## src/rtl/sa_skew_array.sv

```systemverilog
// sa_skew_array: output-stationary ROWS x COLS systolic MAC array with built-in input skew.
// Define SA_SAT_EN to make every accumulator update saturate instead of wrap.
module sa_skew_array #(
    parameter int WIDTH = 8,
    parameter int ACC   = 32,
    parameter int ROWS  = 2,
    parameter int COLS  = 2,
    parameter int KMAX  = 16,
    localparam int KW   = $clog2(KMAX + 1)
) (
    input  logic                     clk,
    input  logic                     rst,
    input  logic                     start,
    input  logic [KW-1:0]            k_len,
    input  logic                     accum,
    input  logic                     in_valid,
    output logic                     in_ready,
    input  logic [ROWS*WIDTH-1:0]    a_in,
    input  logic [COLS*WIDTH-1:0]    b_in,
    output logic                     busy,
    output logic                     done,
    output logic [ROWS*COLS*ACC-1:0] acc_out
);
    localparam int DW = $clog2(ROWS + COLS);
    localparam int CW = KW > DW ? KW : DW;

    typedef enum logic [1:0] {IDLE, LOAD, DRAIN, DONE} state_t;

    state_t            state_q, state_d;
    logic [CW-1:0]     cnt_q, cnt_d;
    logic [KW-1:0]     klen_q;
    logic              go, fire, adv, clr;
    logic [ROWS*WIDTH-1:0] a_src;
    logic [COLS*WIDTH-1:0] b_src;
    logic [WIDTH-1:0]  a_w [ROWS][COLS];
    logic [WIDTH-1:0]  b_w [ROWS][COLS];

    assign go       = state_q == IDLE && start && k_len <= KW'(KMAX);
    assign fire     = state_q == LOAD && in_valid;
    assign adv      = fire || state_q == DRAIN;
    assign clr      = go && !accum;
    assign in_ready = state_q == LOAD;
    assign busy     = state_q == LOAD || state_q == DRAIN;
    assign done     = state_q == DONE;
    // Zeros are injected while draining so the tail of the wavefront flushes the pipes.
    assign a_src    = state_q == LOAD ? a_in : '0;
    assign b_src    = state_q == LOAD ? b_in : '0;

    always_ff @(posedge clk) begin
        if (rst) begin
            state_q <= IDLE;
            cnt_q   <= '0;
            klen_q  <= '0;
        end else begin
            state_q <= state_d;
            cnt_q   <= cnt_d;
            klen_q  <= go ? k_len : klen_q;
        end
    end

    always_comb begin
        state_d = state_q;
        cnt_d   = cnt_q;
        case (state_q)
            IDLE: if (go) begin
                state_d = k_len == '0 ? DONE : LOAD;
                cnt_d   = '0;
            end
            LOAD: if (fire) begin
                cnt_d = cnt_q + CW'(1);
                if (cnt_d == CW'(klen_q)) begin
                    state_d = DRAIN;
                    cnt_d   = '0;
                end
            end
            DRAIN: begin
                cnt_d = cnt_q + CW'(1);
                if (cnt_q == CW'(ROWS + COLS - 2)) begin
                    state_d = DONE;
                    cnt_d   = '0;
                end
            end
            default: state_d = IDLE;
        endcase
    end

    for (genvar i = 0; i < ROWS; i++) begin : g_ska
        if (i == 0) begin : g_direct
            assign a_w[0][0] = a_src[0 +: WIDTH];
        end else begin : g_delay
            logic [WIDTH-1:0] sk_q [i];
            always_ff @(posedge clk) begin
                if (rst) begin
                    for (int d = 0; d < i; d++) sk_q[d] <= '0;
                end else if (adv) begin
                    sk_q[0] <= a_src[i*WIDTH +: WIDTH];
                    for (int d = 1; d < i; d++) sk_q[d] <= sk_q[d-1];
                end
            end
            assign a_w[i][0] = sk_q[i-1];
        end
    end

    for (genvar j = 0; j < COLS; j++) begin : g_skb
        if (j == 0) begin : g_direct
            assign b_w[0][0] = b_src[0 +: WIDTH];
        end else begin : g_delay
            logic [WIDTH-1:0] sk_q [j];
            always_ff @(posedge clk) begin
                if (rst) begin
                    for (int d = 0; d < j; d++) sk_q[d] <= '0;
                end else if (adv) begin
                    sk_q[0] <= b_src[j*WIDTH +: WIDTH];
                    for (int d = 1; d < j; d++) sk_q[d] <= sk_q[d-1];
                end
            end
            assign b_w[0][j] = sk_q[j-1];
        end
    end

    for (genvar i = 0; i < ROWS; i++) begin : g_row
        for (genvar j = 0; j < COLS; j++) begin : g_pe
            logic [2*WIDTH-1:0] prod;
            logic [ACC-1:0]     acc_q, acc_d;
            assign prod = (2*WIDTH)'($signed(a_w[i][j])) * (2*WIDTH)'($signed(b_w[i][j]));
`ifdef SA_SAT_EN
            logic [ACC:0] sum;
            assign sum   = (ACC+1)'($signed(acc_q)) + (ACC+1)'($signed(prod));
            assign acc_d = sum[ACC] != sum[ACC-1] ? {sum[ACC], {(ACC-1){~sum[ACC]}}} : sum[ACC-1:0];
`else
            assign acc_d = acc_q + ACC'($signed(prod));
`endif
            always_ff @(posedge clk) begin
                if (rst || clr) acc_q <= '0;
                else if (adv) acc_q <= acc_d;
            end
            assign acc_out[(i*COLS+j)*ACC +: ACC] = acc_q;
            if (j < COLS - 1) begin : g_ah
                logic [WIDTH-1:0] ah_q;
                always_ff @(posedge clk) begin
                    if (rst) ah_q <= '0;
                    else if (adv) ah_q <= a_w[i][j];
                end
                assign a_w[i][j+1] = ah_q;
            end
            if (i < ROWS - 1) begin : g_bv
                logic [WIDTH-1:0] bv_q;
                always_ff @(posedge clk) begin
                    if (rst) bv_q <= '0;
                    else if (adv) bv_q <= b_w[i][j];
                end
                assign b_w[i+1][j] = bv_q;
            end
        end
    end
endmodule

```

## config.mk

```make
export PLATFORM = asap7
export DESIGN_NAME = sa_skew_array
export DESIGN_NICKNAME = d
export VERILOG_FILES = /design/src/rtl/sa_skew_array.sv
export SDC_FILE = /design/constraint.sdc
export NUM_CORES = 1
export LEC_CHECK = 0
export BUFFER_PORTS_ARGS = -buffer_cell BUFx2_ASAP7_75t_R
export CELL_PAD_IN_SITES_DETAIL_PLACEMENT = 1
export CELL_PAD_IN_SITES_GLOBAL_PLACEMENT = 2
export CORE_ASPECT_RATIO = 1.1
export CORE_MARGIN = 2.5
export CORE_UTILIZATION = 36
export CORNER = BC
export CTS_CLUSTER_DIAMETER = 10
export DETAILED_ROUTE_END_ITERATION = 10
export MAX_ROUTING_LAYER = M5
export PLACE_DENSITY = 0.9
export SLEW_MARGIN = 40
export SYNTH_ARGS = -nofsm -noshare
export SYNTH_HDL_FRONTEND = slang
export SYNTH_SLANG_ARGS = --single-unit
```

## constraint.sdc

```tcl
# times in ps, capacitances in fF
create_clock -name clk -period 720 [get_ports clk]
set_input_delay 72 -clock clk [delete_from_list [all_inputs] [get_ports clk]]
set_output_delay 72 -clock clk [all_outputs]
set_load 10 [all_outputs]
```

[After elaboration in Yosys (flattened, before gate mapping)]
Memory sizes are Yosys's and may differ from the RTL's.
Index checks and enable logic that the tools add are counted.
Storage, ports and cells
  register bits: 172
  latch bits: 0
  RAM bits: 16
  bits in read-only memories: 0
  input port bits: 42
  output and inout bits: 131
  memories: 2
Memories
  g_ska[1].g_delay.sk_q: words 1, bits a word 8, read ports 1, clocked after Yosys merged registers in 0, wr ports 1, line 91  | logic [WIDTH-1:0] sk_q [i];
  g_skb[1].g_delay.sk_q: words 1, bits a word 8, read ports 1, clocked after Yosys merged registers in 0, wr ports 1, line 108  | logic [WIDTH-1:0] sk_q [j];
Operators by class
  $add $sub $neg: 5
  multipliers: 4
  divide/modulo/power cells: 0
  magnitude comparators: 1
  eq/ne operators: 9
  shift operators: 0
  muxes and demuxes: 22
  bitwise logic cells: 0
  reductions and logical operators: 15
Operators by type and width (number)
  adder 32 bit: 4
  multiplier 8 x 8 -> 16 bit: 4
  two-way mux 16 bit: 2
  two-way mux 5 bit: 4
  two-way mux 8 bit: 2
  OR reduction 8 bit: 2
  case mux 5 bit (3 select lines): 1
  two-way mux 2 bit: 5
  two-way mux 1 bit: 7
  != test 2 x 1 -> 1 bit, second input constant: 3
  case mux 2 bit (3 select lines): 1
  adder 5 x 1 -> 5 bit, second input constant: 1
  == test 5 x 2 -> 1 bit, second input constant: 1
  == test 5 bit: 1
  less-or-equal comparator 5 bit, second input constant: 1
  zero test 5 bit: 1
  == test 2 bit, second input constant: 2
  logical AND 1 bit: 4
  AND reduction 4 bit: 1
  logical OR 1 bit: 3
  AND reduction 3 bit: 1
  nonzero test 3 bit: 1
  == test 2 x 1 -> 1 bit, second input constant: 1
  zero test 2 bit: 1
  other kinds (2): 2

[Longest topological paths before layout]
Gate-level depths: netlist of the first run.
  depth after elaboration: 8
  gate-level depth with buffers: 31

[Worst setup path before layout of the first run]
No wires, ideal clock.
  path kind: reg2reg
  start point: register state_q[1]
  end point: register g_row[0].g_pe[0].acc_q[30]
  library setup time: 15.0 ps
  data arrival time: 766.1 ps
  data required time: 705.0 ps
  path slack: -61.1 ps
  cell stages (with the launch flop): 29
  clock period less this slack: 781.1 ps
  cell sequence: DFFHQNx1 -> BUFx3 -> NAND2x1 -> INVx1 -> BUFx2 -> BUFx2 -> BUFx2 -> NAND3x1 -> FAx1 -> FAx1 -> INVx1 -> FAx1 -> INVx1 -> FAx1 -> OA211x2 -> AO21x1 -> AO21x1 -> XNOR2x2 -> XNOR2x2 -> OR4x1 -> OR3x1 -> AOI21x1 -> OA31x2 -> AO211x2 -> AND3x1 -> OR4x1 -> OA31x2 -> XNOR2x2 -> AND2x2
RTL lines
  start, declared: line 29  | state_t state_q, state_d;
  start signal, assigned: line 55  | state_q <= state_d;
  == test 2 x 1 -> 1 bit *
  via in_ready: line 17  | output logic in_ready,
  two-way mux 16 bit, on equally long branches: line 46, 47
  multiplier 8 x 8 -> 16 bit: line 125  | assign prod = (2*WIDTH)'($signed(a_w[i][j])) * (2*WIDTH)'($signed(b_w[i][j]));
  adder 32 bit: line 131  | assign acc_d = acc_q + ACC'($signed(prod));
  end signal, assigned: line 134  | if (rst || clr) acc_q <= '0;
  end signal, assigned: line 135  | else if (adv) acc_q <= acc_d;
  end, declared: line 124  | logic [ACC-1:0] acc_q, acc_d;
The timed path passes the listed nets; every way through them passes the cells marked *.
A chain may end at the register's enable or synchronous reset.

[Worst setup path after layout of the first run]
  start point: register state_q[0]
  end point: register g_row[0].g_pe[0].acc_q[30]
Between the ends
  word-level cells in the longest chain between the ends: 5
RTL lines
  branches (longest 5 deep; another with adder 32 bit)
Parallel ways; which one is timed is not known.

==> run summary, run 1 <==
The H-tree was split into 4 levels. The run gives 1 as the synthesis warning total. The detailed router placed 24693 vias in this run. The floorplan step set the die height to 37.3 microns. The largest area contributor in the netlist is DFFHQNx1_ASAP7_75t_R. Of the synthesized area, sequential elements account for 16.1%. Setup violations remaining at the end of the flow were counted as 0.

The first detailed-routing pass ran for 4 iterations. Per report_power, the combinational group accounts for 63.9% of the total. CTS root buffer: BUFx8_ASAP7_75t_R.

The count of cells in the finished layout, fillers not included, comes to 3383. The count of nets left with antenna violations once routing finished came out at 0. After synthesis, the share of flip-flops with an asynchronous set or reset is 0%.

In this run the horizontal extent of the chip is 34.3 microns. The final critical-path required period is 697 ps. In the post-synthesis netlist, the cell with the most instances is INVx1_ASAP7_75t_R. The logs give 0 ps for the final-layout setup total negative slack and 0.272 uW for the leakage dissipation. Wire length of the first global-routing pass: 12.6 mm. Using the TritonRoute via totals, the vias-per-cell ratio works out to 7.30. The total die area is 1280 sq um. In this run the power spent charging and discharging nets is 1330 uW.

The max-slew violation total from the final report was 0; the area of the core was 932 sq um. The CTS clock-pin slew for the worst setup and hold paths is 14 ps. The total global routing overflow was 0; the number of inserted diodes was 0. Between clock sinks in the finished design, the worst skew comes to 5.99 ps.

The synthesized netlist occupies a cell area of 341 sq um. After synthesis, the cell types taking the most area are DFFHQNx1_ASAP7_75t_R (16%), FAx1_ASAP7_75t_R (11%), XNOR2x2_ASAP7_75t_R (10%). In the synthesized netlist, the number of instances is 2957. On the final layout, the worst hold slack is 19.6 ps.

Dividing the final minimum period by the clock period gives 96.8%. Counting every net in the synthesized netlist gives 3190. The number of remaining DRC errors was 0; the distinct cell type count of the synthesized netlist was 49. The run gives 0 as the number of violations of the max-capacitance limit.

The worst hold path belongs to the class in2reg. The fraction of power spent switching nets was 45.4%. In this run, the number of DRC markers left after iteration 0 of detailed routing was 649. The tools report the combined flip-flop and latch cell area as 54.8 sq um.

The routed design has 7.97 mm of wire. The clock power share was 15.6%. The tools report the final hold violation count as 0.

In the synthesized netlist the dominant register cell turns out to be DFFHQNx1_ASAP7_75t_R. The post-route netlist has 39.0% of its cells at a drive strength greater than 1. After synthesis, the most frequently instantiated cells are INVx1_ASAP7_75t_R (470), XNOR2x2_ASAP7_75t_R (221), FAx1_ASAP7_75t_R (191). Power comes to 2940 uW. In the final layout, the multi-input gates occupy 251 sq um.

The slew of the pin with the lowest slew margin was 151 ps. The global-route usage over all layers was 9.71%. The tree built by TritonCTS fans out to 188 sinks.

Number of fillers in the final layout: 5952. The required time of the critical path is 776 ps, and the per-cell routed wire length is 2.35 microns. The half-perimeter wire length after placement came out at 6.48 mm. For the end-of-flow core utilization, the log shows 39.3%. The synthesis-to-finish area growth works out to 7.58%. The via count of the first global-routing pass is 23932, and the share of power burned in registers is 20.5%.

The count of port buffers added during placement was 172; the relative slew slack was 52.7%. In this run the worst path has a maximum fanout of 36. For the largest net degree at the start of global routing, the log shows 61. The endpoint kind of the worst setup timing path was a flop. Type of the worst setup path: reg2reg. The worst voltage drop across the vdd grid is 0.00322 V, and the mean cell area of the mapped netlist is 0.115 sq um. STA classifies the critical path startpoint as a flop.

For the worst setup path, the data arrival time is 753 ps. Buffers inserted during clock tree synthesis total 17. TritonCTS built the clock tree. The run gives 66 ps as the later-pin clock latency in the skew report. Power spread over the standard cell area amounts to 8020 nW/um^2. At the end of routability-driven placement, the weighted congestion stood at 0.626. Pin placement for this block handled 173 I/O pins. In the final design database the tool counted 3307 nets. Of the post-synthesis cell area, the dominant cell type holds 16.1%. For this configuration, the core starts out at a cell density of 36.5%. The number of cells after detailed placement is 3322, and the cell-internal power is 1610 uW.

Static timing analysis puts the maximum clock frequency at 1.43 GHz. The total number of placement rows was 118. The run finished with clean final reports. The synthesized design contains 188 register bits.

The tools report the buffer levels on the longest clock path as 2.
[worst paths after layout]
check	start	to	slack (ps)	cells past startpoint
max reg2reg	state_q[0]$_SDFFE_PP0P_	g_row[0].g_pe[0].acc_q[30]$_SDFFE_PP0P_	23	27
min	b_in[10]	g_skb[1].g_delay.sk_q[0][2]$_SDFFCE_PN0P_	20	2
min reg2reg	g_row[1].g_pe[0].acc_q[31]$_SDFFE_PP0P_	g_row[1].g_pe[0].acc_q[31]$_SDFFE_PP0P_	49	2
max	state_q[0]$_SDFFE_PP0P_	g_row[0].g_pe[0].acc_q[30]$_SDFFE_PP0P_	23	27
[cells in the final DEF (no fill, tap or decap), types with 6 or more instances in the layout]
cell type             netlist  layout
AND2x2_ASAP7_75t_R        158     158
AND3x1_ASAP7_75t_R        141     140
AND4x1_ASAP7_75t_R         56      56
AND5x1_ASAP7_75t_R         21      21
AO21x1_ASAP7_75t_R         88      87
AO22x1_ASAP7_75t_R          6       6
AO32x1_ASAP7_75t_R         44      44
AOI211x1_ASAP7_75t_R       14      14
AOI21x1_ASAP7_75t_R        33      33
AOI22x1_ASAP7_75t_R         7       7
BUFx16f_ASAP7_75t_R         0      16
BUFx2_ASAP7_75t_R         187     172
BUFx3_ASAP7_75t_R          10     119
BUFx6f_ASAP7_75t_R          2       7
DFFHQNx1_ASAP7_75t_R      188     187
FAx1_ASAP7_75t_R          191     191
INVx1_ASAP7_75t_R         470     468
INVx5_ASAP7_75t_R           0       6
MAJx2_ASAP7_75t_R          87      87
NAND2x1_ASAP7_75t_R       110     109
NAND3x1_ASAP7_75t_R         6       6
NOR2x1_ASAP7_75t_R        189     188
NOR3x1_ASAP7_75t_R         11      11
OA211x2_ASAP7_75t_R       101     101
OA21x2_ASAP7_75t_R         86      86
OA22x2_ASAP7_75t_R          9       9
OA31x2_ASAP7_75t_R          9       9
OAI21x1_ASAP7_75t_R        82      82
OAI22x1_ASAP7_75t_R         8       8
OR2x2_ASAP7_75t_R         117     117
OR3x1_ASAP7_75t_R         137     137
OR4x1_ASAP7_75t_R          48      48
OR5x1_ASAP7_75t_R          23      23
XNOR2x1_ASAP7_75t_R         8       8
XNOR2x2_ASAP7_75t_R       221     221
XOR2x2_ASAP7_75t_R         57      57
[power by group through the flow]
stage | registers, uW | clock network, uW | logic [uW]
after detailed placement | 616 | 0 | 1850
after global placement | 615 | 0 | 1830
final | 602 | 459 | 1880
after floorplan | 566 | 0 | 1700
after CTS | 603 | 467 | 1850
after global routing | 609 | 478 | 1960
[state kept, by name, summed over array words and instances, names as in the netlist]
| name | count |
|---|---|
| g_row.g_pe.g_ah.ah_q | 16 |
| g_row.g_pe.acc_q | 128 |
| state_q | 2 |
| g_row.g_pe.g_bv.bv_q | 16 |
| g_skb.g_delay.sk_q | 8 |
| klen_q | 5 |
| g_ska.g_delay.sk_q | 8 |
| cnt_q | 5 |
[critical path, stage by stage (launching register included)]
cell and delay, ps:
DFFHQNx1_ASAP7_75t_R 41, INVx2_ASAP7_75t_R 19, NAND2x2_ASAP7_75t_R 13, INVx5_ASAP7_75t_R 19
AND3x1_ASAP7_75t_R 23, XOR2x2_ASAP7_75t_R 27, FAx1_ASAP7_75t_R 46, XOR2x2_ASAP7_75t_R 35
FAx1_ASAP7_75t_R 48, NOR2x1_ASAP7_75t_R 21, FAx1_ASAP7_75t_R 26, INVx1_ASAP7_75t_R 16
FAx1_ASAP7_75t_R 24, MAJx2_ASAP7_75t_R 24, AO21x1_ASAP7_75t_R 13, AO21x1_ASAP7_75t_R 19
XNOR2x2_ASAP7_75t_R 28, XNOR2x2_ASAP7_75t_R 27, OR4x1_ASAP7_75t_R 29, OR3x1_ASAP7_75t_R 24
AOI21x1_ASAP7_75t_R 12, OA31x2_ASAP7_75t_R 24, AO211x2_ASAP7_75t_R 25, AND3x4_ASAP7_75t_R 23
OR4x1_ASAP7_75t_R 13, OA31x2_ASAP7_75t_R 21, XNOR2x2_ASAP7_75t_R 20, AND2x2_ASAP7_75t_R 14
[routing by layer]
layer	share of wire, %	global-route usage (%)	routed length [microns]	vias up
M3	52	16.0	4110	793
M1	-	-	-	9579
M2	39	16.3	3140	14190
M5	2.3	1.53	181	0
M7	0	-	0	-
M4	6.7	2.08	537	131
M6	0	-	0	0
[layout make-up]
class / instances / area share (%)
Multi-Input combinational cell: 2098 / 68.4
Inverter: 471 / 5.64
Tap cell: 296 / 2.35
Sequential cell: 188 / 15.0
Clock inverter: 11 / 0.438
Timing Repair Buffer: 298 / 6.54
Clock buffer: 21 / 1.69
[timing repair]
action                                  in CTS  in global routing
hold buffers                                 0                  0
pin swaps                                    1                 22
resized for setup                            0                  6
endpoints found under the setup margin       8                 30
setup buffers                                1                 28
[kinds of logic after synthesis]
family                     synth area share (%)
adders and majority gates                  14.8
DFF                                        16.1
AOI/OAI and AO/OA                          17.7
and+or+nand+nor                            27.4
buffers and inverters                      10.4
xor gates and xnor gates                   13.5
[metrics by stage]
stage               setup WS (ps)  cell area, sq um
floorplan                   -2.15               342
detailed placement          -16.8               356
CTS                          5.32               364
finish                       22.7               367
global route             -0.00794               367
global placement            -10.7               356
Power figures use the tool's default switching activity.
==> run 2, diff against run 1 <==
==> constraint.sdc (replaced) <==
# times in ps, capacitances in fF
create_clock -name clk -period 580 [get_ports clk]
set_input_delay 58 -clock clk [delete_from_list [all_inputs] [get_ports clk]]
set_output_delay 58 -clock clk [all_outputs]
set_load 10 [all_outputs]
==> run 2 against run 1 <==
  * The run now ends with negative setup slack unresolved
  * Design area grew 14%
  * Power is 42% higher
  * Critical path depth rose by 2
  * Core utilization up 5.5 points
  * Non-clock buffer count grew 524
  * Sequential power is 23% higher
  * Critical endpoint is now g_row[1].g_pe[1].acc_q[22]$_SDFFE_PP0P_
  * Hold slack got worse by 13 ps
  * Flip-flop and latch count did not move
==> run summary, run 2 (same netlist as run 1, synthesis figures left out) <==
The run finished, with violations left. The final reports fail on negative setup slack. The global routing stage identified its most utilized layer as M3.

Number of fillers in the final layout: 6278 (+5.5%). Category of cells accounting for the largest share of critical-path delay: adder cells. The H-tree depth was 4 (unchanged). The tree is rooted in a BUFx8_ASAP7_75t_R.

The tools report the required time of the critical path as 634 ps (-142 ps). The flip-flop count of the largest register, all copies and words added is 128 (unchanged). The largest net degree at the start of global routing came out at 57 (-6.6%).

The clock sink count was 188 (unchanged). The library cell used most frequently in the layout, excluding fill and tap cells, is BUFx3_ASAP7_75t_R. The worst setup slack after layout came out at -79.2 ps (-102 ps).

Number of vias per cell after detailed routing: 6.96 (-4.6%). The total power density per cell area is 9950 nW/um^2 (+24%), and the maximum fanout count along the critical path is 6 (-83%). The post-route clock period utilization works out to 114% (+17 points).

Setup repair after global routing could not meet its margin everywhere. The via count of the first global-routing pass came out at 26657 (+11%). The signal arrival time at the worst endpoint is 713 ps (-40 ps). In this run the worst hold path is classified as in2reg.

The logs give 17.3% (+1.0 points) for the M2 global-route usage and 533 (-18%) for the number of design-rule violations left by the first detailed-router iteration. The run gives 51.8% (-0.89 points) as the relative slew slack. The largest registers in the layout are g_row.g_pe.acc_q x128, g_row.g_pe.g_ah.ah_q x16, g_row.g_pe.g_bv.bv_q x16. Total die area: 1280 sq um (unchanged). The run gives 13.6 mm (+8.5%) as the wire length of the first global-routing pass.

For the number of inserted diodes, the log shows 0 (unchanged). The starting density of the core was 36.5% (unchanged); the total wirelength of the detailed-routed design was 8.68 mm (+8.9%). The net count of the finished layout is 3832 (+16%), and the count of port buffers added during placement is 172 (unchanged).

For the worst voltage drop across the vdd grid, the log shows 0.00311 V (-3.3%). The total power of the final layout came out at 4160 uW (+42%). STA classifies the critical path endpoint as a flop. For the later-pin clock latency in the skew report, the log shows 67 ps (about the same). The logs give 0 (unchanged) for the remaining antenna violation count and 6.99 mm (+7.8%) for the half-perimeter wire length after placement. The slew of the pin with the lowest slew margin is 154 ps (+2.85 ps), and the synthesis-to-finish area growth is 22.6%. The buffer levels on the longest clock path came out at 2 (unchanged).

For the first-pass detailed-route iteration total, the log shows 4 (unchanged). Per-cell routed wire length: 2.22 microns (-5.7%). The M4 usage in global routing was 1.74% (-0.34 points); the longest individual stage delay on the worst path was 51 ps (+3 ps).

The final worst clock skew is 8.46 ps (+2.47 ps), and the total CTS buffers is 17 (unchanged). TritonCTS built the clock tree. The logs give 932 sq um (unchanged) for the area of the core and 0.344 uW (+26%) for the leakage dissipation.

The total global routing overflow is 0 (unchanged). Counting flops per register, the top entry is g_row.g_pe.acc_q. The fraction of M3 tracks used by global routing was 18.1% (+2.0 points); the number of ports placed on the die boundary was 173 (unchanged). The library cells used most frequently in the layout, excluding fill and tap cells, are BUFx3_ASAP7_75t_R (587), INVx1_ASAP7_75t_R (456), XNOR2x2_ASAP7_75t_R (221). The critical path in this run is classified as reg2reg. The final critical-path required period was 659 ps (-38.1 ps); the timing-limited maximum frequency was 1.52 GHz (+5.8%).

The die span in x is 34.3 microns (unchanged). Standard cell with the maximum stage delay on the critical path: DFFHQNx2_ASAP7_75t_R. The CTS clock-pin slew for the worst setup and hold paths works out to 13 ps (-2 ps). STA classifies the critical path startpoint as a flop. Total number of placement rows: 118 (unchanged). The overall via count from detail_route is 27198 (+10%). Final hold violation count: 0 (unchanged). The last weighted congestion value of the routability-driven placer was 0.614 (-1.9%). For the final-layout setup total negative slack, the log shows -3571 ps (-3571 ps). The worst path buffer plus inverter count is 7 (+4), and the max-slew violation total from the final report is 0 (unchanged). The tools report the number of violations of the max-capacitance limit as 0 (unchanged). The die extent in y came out at 37.3 microns (unchanged). The global-route usage over all layers is 10.5% (+0.76 points). Layout cell share with drive strength beyond 1: 49.3% (+10 points). The number of setup violations in the final report was 71 (+71); the number of remaining DRC errors was 0 (unchanged).
[run 2: cell count changes in the layout (fill, tap and decap cells not counted), moves of 5 or more]
cell,previous run,this run
BUFx3_ASAP7_75t_R,119,587
BUFx6f_ASAP7_75t_R,7,57
INVx1_ASAP7_75t_R,468,456
INVx2_ASAP7_75t_R,2,13
NOR2x1_ASAP7_75t_R,188,177
NOR2x2_ASAP7_75t_R,1,12
AO21x1_ASAP7_75t_R,87,80
AO21x2_ASAP7_75t_R,2,9
DFFHQNx1_ASAP7_75t_R,187,180
DFFHQNx2_ASAP7_75t_R,1,8
AND3x1_ASAP7_75t_R,140,134
AND3x4_ASAP7_75t_R,1,6
BUFx2_ASAP7_75t_R,172,177
[run 2: layout make-up]
type | instances | area [sq um] | area share [%]
Clock buffer | 22 | 6.36 | 1.52
Clock inverter | 9 | 1.33 | 0.318
Inverter | 471 | 20.9 | 5.00
Multi-Input combinational cell | 2098 | 253 | 60.5
Sequential cell | 188 | 54.9 | 13.1
Tap cell | 296 | 8.63 | 2.07
Timing Repair Buffer | 822 | 73.0 | 17.5
Timing Repair inverter | 1 | 0.0583 | 0.0140
[run 2: report_power, final]
group	switching, uW	internal (uW)
combinational	1410	1440
clock	235	327
sequential	116	624
[run 2: worst paths after layout]
path | slack, ps | from | cells after the start | endpoint
hold reg to reg | 49 | g_row[1].g_pe[0].acc_q[31]$_SDFFE_PP0P_ | 2 | g_row[1].g_pe[0].acc_q[31]$_SDFFE_PP0P_
setup reg to reg | -79 | g_row[0].g_pe[1].g_bv.bv_q[0]$_SDFFE_PP0P_ | 29 | g_row[1].g_pe[1].acc_q[22]$_SDFFE_PP0P_
setup / recovery | -79 | g_row[0].g_pe[1].g_bv.bv_q[0]$_SDFFE_PP0P_ | 29 | g_row[1].g_pe[1].acc_q[22]$_SDFFE_PP0P_
hold / removal | 7 | b_in[8] | 2 | g_skb[1].g_delay.sk_q[0][0]$_SDFFCE_PN0P_
[run 2: what timing repair did]
item	4_1_cts	5_1_grt
hold buffers	0	1
resized for setup	40	40
setup buffers	59	42
gates cloned	2	1
endpoints found under the setup margin	73	75
endpoints found under the hold margin	0	1
pin swaps	203	166
[run 2: through the flow]
stage / hold slack, ps / util (%) / area [sq um] / instances / setup slack (ps)
after floorplan: 46.3 / - / 343 / 2957 / -141
after detailed placement: 48.5 / 42.8 / 399 / 3785 / -105
after CTS: 1.03 / 44.3 / 413 / 3872 / -92.5
after global routing: 1.19 / 44.8 / 418 / 3907 / -104
after global placement: 47.5 / 42.8 / 399 / 3785 / -97.7
final: 6.77 / 44.8 / 418 / 3907 / -79.2
[run 2: per-layer routing]
layer  part of all wire (%)  up-vias  wire length (microns)
M1                        -    10632                      -
M2                       38    15514                   3280
M3                       54      917                   4690
M4                      6.3      135                    549
M5                      1.8        0                    159
M6                        0        0                      0
M7                        0        -                      0
==> run 3, diff against run 2 <==
--- a/config.mk
+++ b/config.mk
@@ -5,6 +5,7 @@
 export SDC_FILE = /design/constraint.sdc
 export NUM_CORES = 1
 export LEC_CHECK = 0
+export ABC_AREA = 1
 export BUFFER_PORTS_ARGS = -buffer_cell BUFx2_ASAP7_75t_R
 export CELL_PAD_IN_SITES_DETAIL_PLACEMENT = 1
 export CELL_PAD_IN_SITES_GLOBAL_PLACEMENT = 2
@@ -15,7 +16,7 @@
 export CTS_CLUSTER_DIAMETER = 10
 export DETAILED_ROUTE_END_ITERATION = 10
 export MAX_ROUTING_LAYER = M5
-export PLACE_DENSITY = 0.9
+export PLACE_DENSITY = 0.91
 export SLEW_MARGIN = 40
 export SYNTH_ARGS = -nofsm -noshare
 export SYNTH_HDL_FRONTEND = slang
==> run 3 against run 2 <==
  * The run still ends with negative setup slack unresolved
  * Clock power is 5.2% higher
  * Global-route usage is 0.067 points lower
  * Count of clock-buffer cells in the layout is 4 lower
  * Power is 85% higher
  * Die area is 9.7% higher
  * Non-clock buffer count is 77 higher
  * Register-to-register slack better by 15 ps
  * Design area is 14% higher
  * Routed wire length is 8.3% higher
  * Critical path type unchanged
==> run summary, run 3 <==
The wire length of the first global-routing pass was 14.7 mm (+8.2%). Leaving out fill and tap cells, the most frequent cells in the layout are BUFx3_ASAP7_75t_R (626), INVx1_ASAP7_75t_R (625), NOR2x1_ASAP7_75t_R (342). The root buffer cell chosen for the clock tree is BUFx8_ASAP7_75t_R. The run gives 3434 (+16%) as the synthesized netlist cell count. The number of vias per cell after detailed routing is 6.45 (-7.3%), and the total wirelength of the detailed-routed design is 9.40 mm (+8.3%). The tools report the share of power burned in registers as 12.3% (-5.5 points).

The final hold violation count came out at 0 (unchanged). The tools report the worst hold margin as 5.29 ps (-1.48 ps). The synthesis-to-finish area growth works out to 26.0%. The class of the tightest hold or removal check is in2reg. The fraction of power spent switching nets works out to 47.4% (+5.0 points). The leakage dissipation came out at 0.384 uW (+11%).

The tools report the post-route cell area as 478 sq um (+14%). The tools report the signal arrival time at the worst endpoint as 699 ps (-14 ps). The number of setup violations in the final report is 58 (-18%). The first-pass detailed-route iteration total came out at 4 (unchanged). The H-tree depth was 4 (unchanged). The half-perimeter wire length after placement is 7.69 mm (+10%). The relative slew slack is 41.0% (-11 points). The die extent in y is 39.1 microns (+4.8%), and the via count of the first global-routing pass is 29634 (+11%).

Area share of the largest cell type after synthesis: 14.4% (-1.6 points). The worst setup path is launched from a flop. The post-placement setup slack came out at -86.0 ps (+18.5 ps). For the worst setup slack after layout, the log shows -64.0 ps (+15.2 ps). The longest individual stage delay on the worst path came out at 54 ps (+3 ps). For the worst voltage drop across the vdd grid, the log shows 0.00574 V (+85%). The tools report the last weighted congestion value of the routability-driven placer as 0.644 (+5.0%). By startpoint and endpoint, the worst setup path is classified as reg2reg. The total power density per cell area came out at 16100 nW/um^2 (+62%).

The logs give 14.4% (-1.6 points) for the portion of the post-synthesis area used by sequential elements and 1400 sq um (+9.7%) for the total die area. The cell area reported after detailed placement was 450 sq um (+13%); the layout cell share with drive strength beyond 1 was 46.3% (-3.0 points). The global-route usage over all layers is 10.4% (-0.067 points), and the area of combinational cells with multiple inputs is 292 sq um (+15%). The number of fillers in the final layout was 7136 (+14%); the M4 routed wirelength was 535 microns (-2.6%). The total CTS buffers came out at 17 (unchanged). The slowest stage of the critical path is the DFFHQNx2_ASAP7_75t_R cell. The largest registers in the layout are g_row.g_pe.acc_q x128, g_row.g_pe.g_ah.ah_q x16, g_row.g_pe.g_bv.bv_q x16. The remaining antenna violation count is 0 (unchanged).

Setup repair after global routing could not meet its margin everywhere. Ranked by total cell area, the synthesized netlist is headed by DFFHQNx1_ASAP7_75t_R (14%), XOR2x2_ASAP7_75t_R (14%), FAx1_ASAP7_75t_R (10%). TritonCTS built the clock tree. The tools report the routed length on M2 as 3.41 mm (+4.2%).

The final critical-path required period works out to 644 ps (-15.2 ps). The logs give 7.7% (-5.8 points) for the clock power share and 0 (unchanged) for the max-slew violation total from the final report. The proportion of register bits with asynchronous set or reset after synthesis was 0% (unchanged); the number of ports placed on the die boundary was 173 (unchanged).

Number of design-rule violations left by the first detailed-router iteration: 477 (-11%). The final reports fail on negative setup slack. The run finished, with violations left.

The number of inserted diodes is 0 (unchanged). The buffer levels on the longest clock path is 2 (unchanged). Post-route clock period utilization: 111% (-2.6 points). Slew of the pin with the lowest slew margin: 189 ps (+34.6 ps). Distinct cell type count of the synthesized netlist: 44 (-10%).

The overall via count from detail_route is 29306 (+7.8%). The largest total area in the synthesized netlist belongs to DFFHQNx1_ASAP7_75t_R. The maximum fanout count along the critical path is 7 (+1).

The cell-internal power came out at 4040 uW (+69%). Timing-limited maximum frequency: 1.55 GHz (+2.4%). The synthesis warning total was 1 (unchanged); the wire length on M3 was 5.23 mm (+11%). The CTS clock-pin slew for the worst setup and hold paths works out to 15 ps (+3 ps). Most repeated cell in the gate-level netlist after synthesis: INVx1_ASAP7_75t_R. The register bit count reported by yosys was 188 (unchanged). The run gives 10.0 ps (+1.58 ps) as the final worst clock skew. The per-cell routed wire length was 2.07 microns (-6.8%); the clock sink count was 188 (unchanged).

Most common flop cell mapped by yosys: DFFHQNx1_ASAP7_75t_R. The tools report the total global routing overflow as 0 (unchanged). The final-layout setup total negative slack is -1522 ps (+2049 ps). The register with the most flip-flops in the final layout is g_row.g_pe.acc_q. The tools report the number of violations of the max-capacitance limit as 0 (unchanged). The run gives 36.4% (-0.14 points) as the starting density of the core. The run gives 3650 uW (+110%) as the net switching power figure. The number of remaining DRC errors was 0 (unchanged).

The mean cell area of the mapped netlist came out at 0.111 sq um (-4.1%). The fraction of power consumed by combinational cells was 80.0% (+11 points); the die span in x was 36.0 microns (+4.7%). The largest net degree at the start of global routing was 112 (+96%). The tools report the net count of the mapped netlist as 3667 (+15%). The later-pin clock latency in the skew report was 70 ps (+3 ps); the area of the core was 1040 sq um (+12%).

The count of port buffers added during placement works out to 172 (unchanged). For the combined flip-flop and latch cell area, the log shows 55.0 sq um (about the same). In the synthesized netlist, the cells that appear most often are INVx1_ASAP7_75t_R (670), NOR2x1_ASAP7_75t_R (396), XOR2x2_ASAP7_75t_R (323).

The total number of placement rows is 125 (+5.9%), and the required time of the critical path is 635 ps (about the same). Most frequent standard cell in the layout excluding fill and tap cells: BUFx3_ASAP7_75t_R. The tools report the endpoint kind of the worst setup timing path as a flop. The run gives 4449 (+16%) as the net count of the finished layout. The summed instance area of the synthesized netlist was 379 sq um (+11%). The flip-flop count of the largest register, all copies and words added came out at 128 (unchanged).
-- run 3: layout make-up --
cell class	count	area share [%]
multi-input combinational	2423	61.0
inverter	687	6.54
clock buffer	18	1.16
timing repair buffer	899	17.1
tap	313	1.91
sequential	188	11.5
clock inverter	14	0.762
-- run 3: final timing paths --
path,slack [ps],from,depth (start not counted),end
max,-64,state_q[0]$_SDFFE_PP0P_,31,g_row[0].g_pe[0].acc_q[22]$_SDFFE_PP0P_
max reg2reg,-64,state_q[0]$_SDFFE_PP0P_,31,g_row[0].g_pe[0].acc_q[22]$_SDFFE_PP0P_
min reg2reg,39,klen_q[0]$_SDFFE_PP0P_,1,klen_q[0]$_SDFFE_PP0P_
min,5,b_in[8],2,g_skb[1].g_delay.sk_q[0][0]$_SDFFCE_PN0P_
-- run 3: logic make-up (layout without fill, tap and decap cells) --
logic type               count (synthesis)  after routing  synth area share (%)
XOR/XNOR                               358            358                  15.1
buffers and inverters                  823           1618                  10.9
AO/OA/AOI/OAI                          819            819                  23.2
flip-flops                             188            188                  14.4
AND/OR/NAND/NOR                       1037           1037                  25.4
adder cells (fa/ha/maj)                209            209                  10.9
-- run 3: layer usage --
layer	up-vias	global-route usage, %	share of wire, %
M2	16561	16.2	36
M7	-	-	0
M6	0	-	0
M5	0	1.73	2.3
M3	803	18.5	56
M1	11791	-	-
M4	151	1.84	5.7
-- run 3: what timing repair did --
action,4_1_cts,5_1_grt
endpoints found under the hold margin,8,3
hold buffers,8,3
gates cloned,5,1
resized for setup,102,75
setup buffers,58,48
setup endpoints to repair,67,71
pin swaps,182,181
-- run 3: power groups by stage --
stage / sequential (uW) / clock (uW) / combinational, uW
2_1_floorplan: 920 / 0 / 4450
3_3_place_gp: 960 / 0 / 5670
3_5_place_dp: 963 / 0 / 5730
4_1_cts: 946 / 601 / 5970
5_1_grt: 960 / 616 / 6400
6_report: 948 / 591 / 6150
-- run 3: per-stage QoR --
stage               util (%)  total power, uW  cells
floorplan                  -             5370   3434
global placement        43.1             6630   4393
detailed placement      43.1             6700   4393
CTS                     45.0             7510   4494
global route            45.9             7970   4542
finish                  45.9             7690   4542
-- run 3: critical path, delay by kind of cell (launching register included) --
kind / cells / cell delay, ps
AO/OA/AOI/OAI: 6 / 103
XOR/XNOR: 3 / 84
adder cells (fa/ha/maj): 3 / 106
buffers and inverters: 5 / 81
flip-flops: 1 / 54
AND/OR/NAND/NOR: 14 / 195
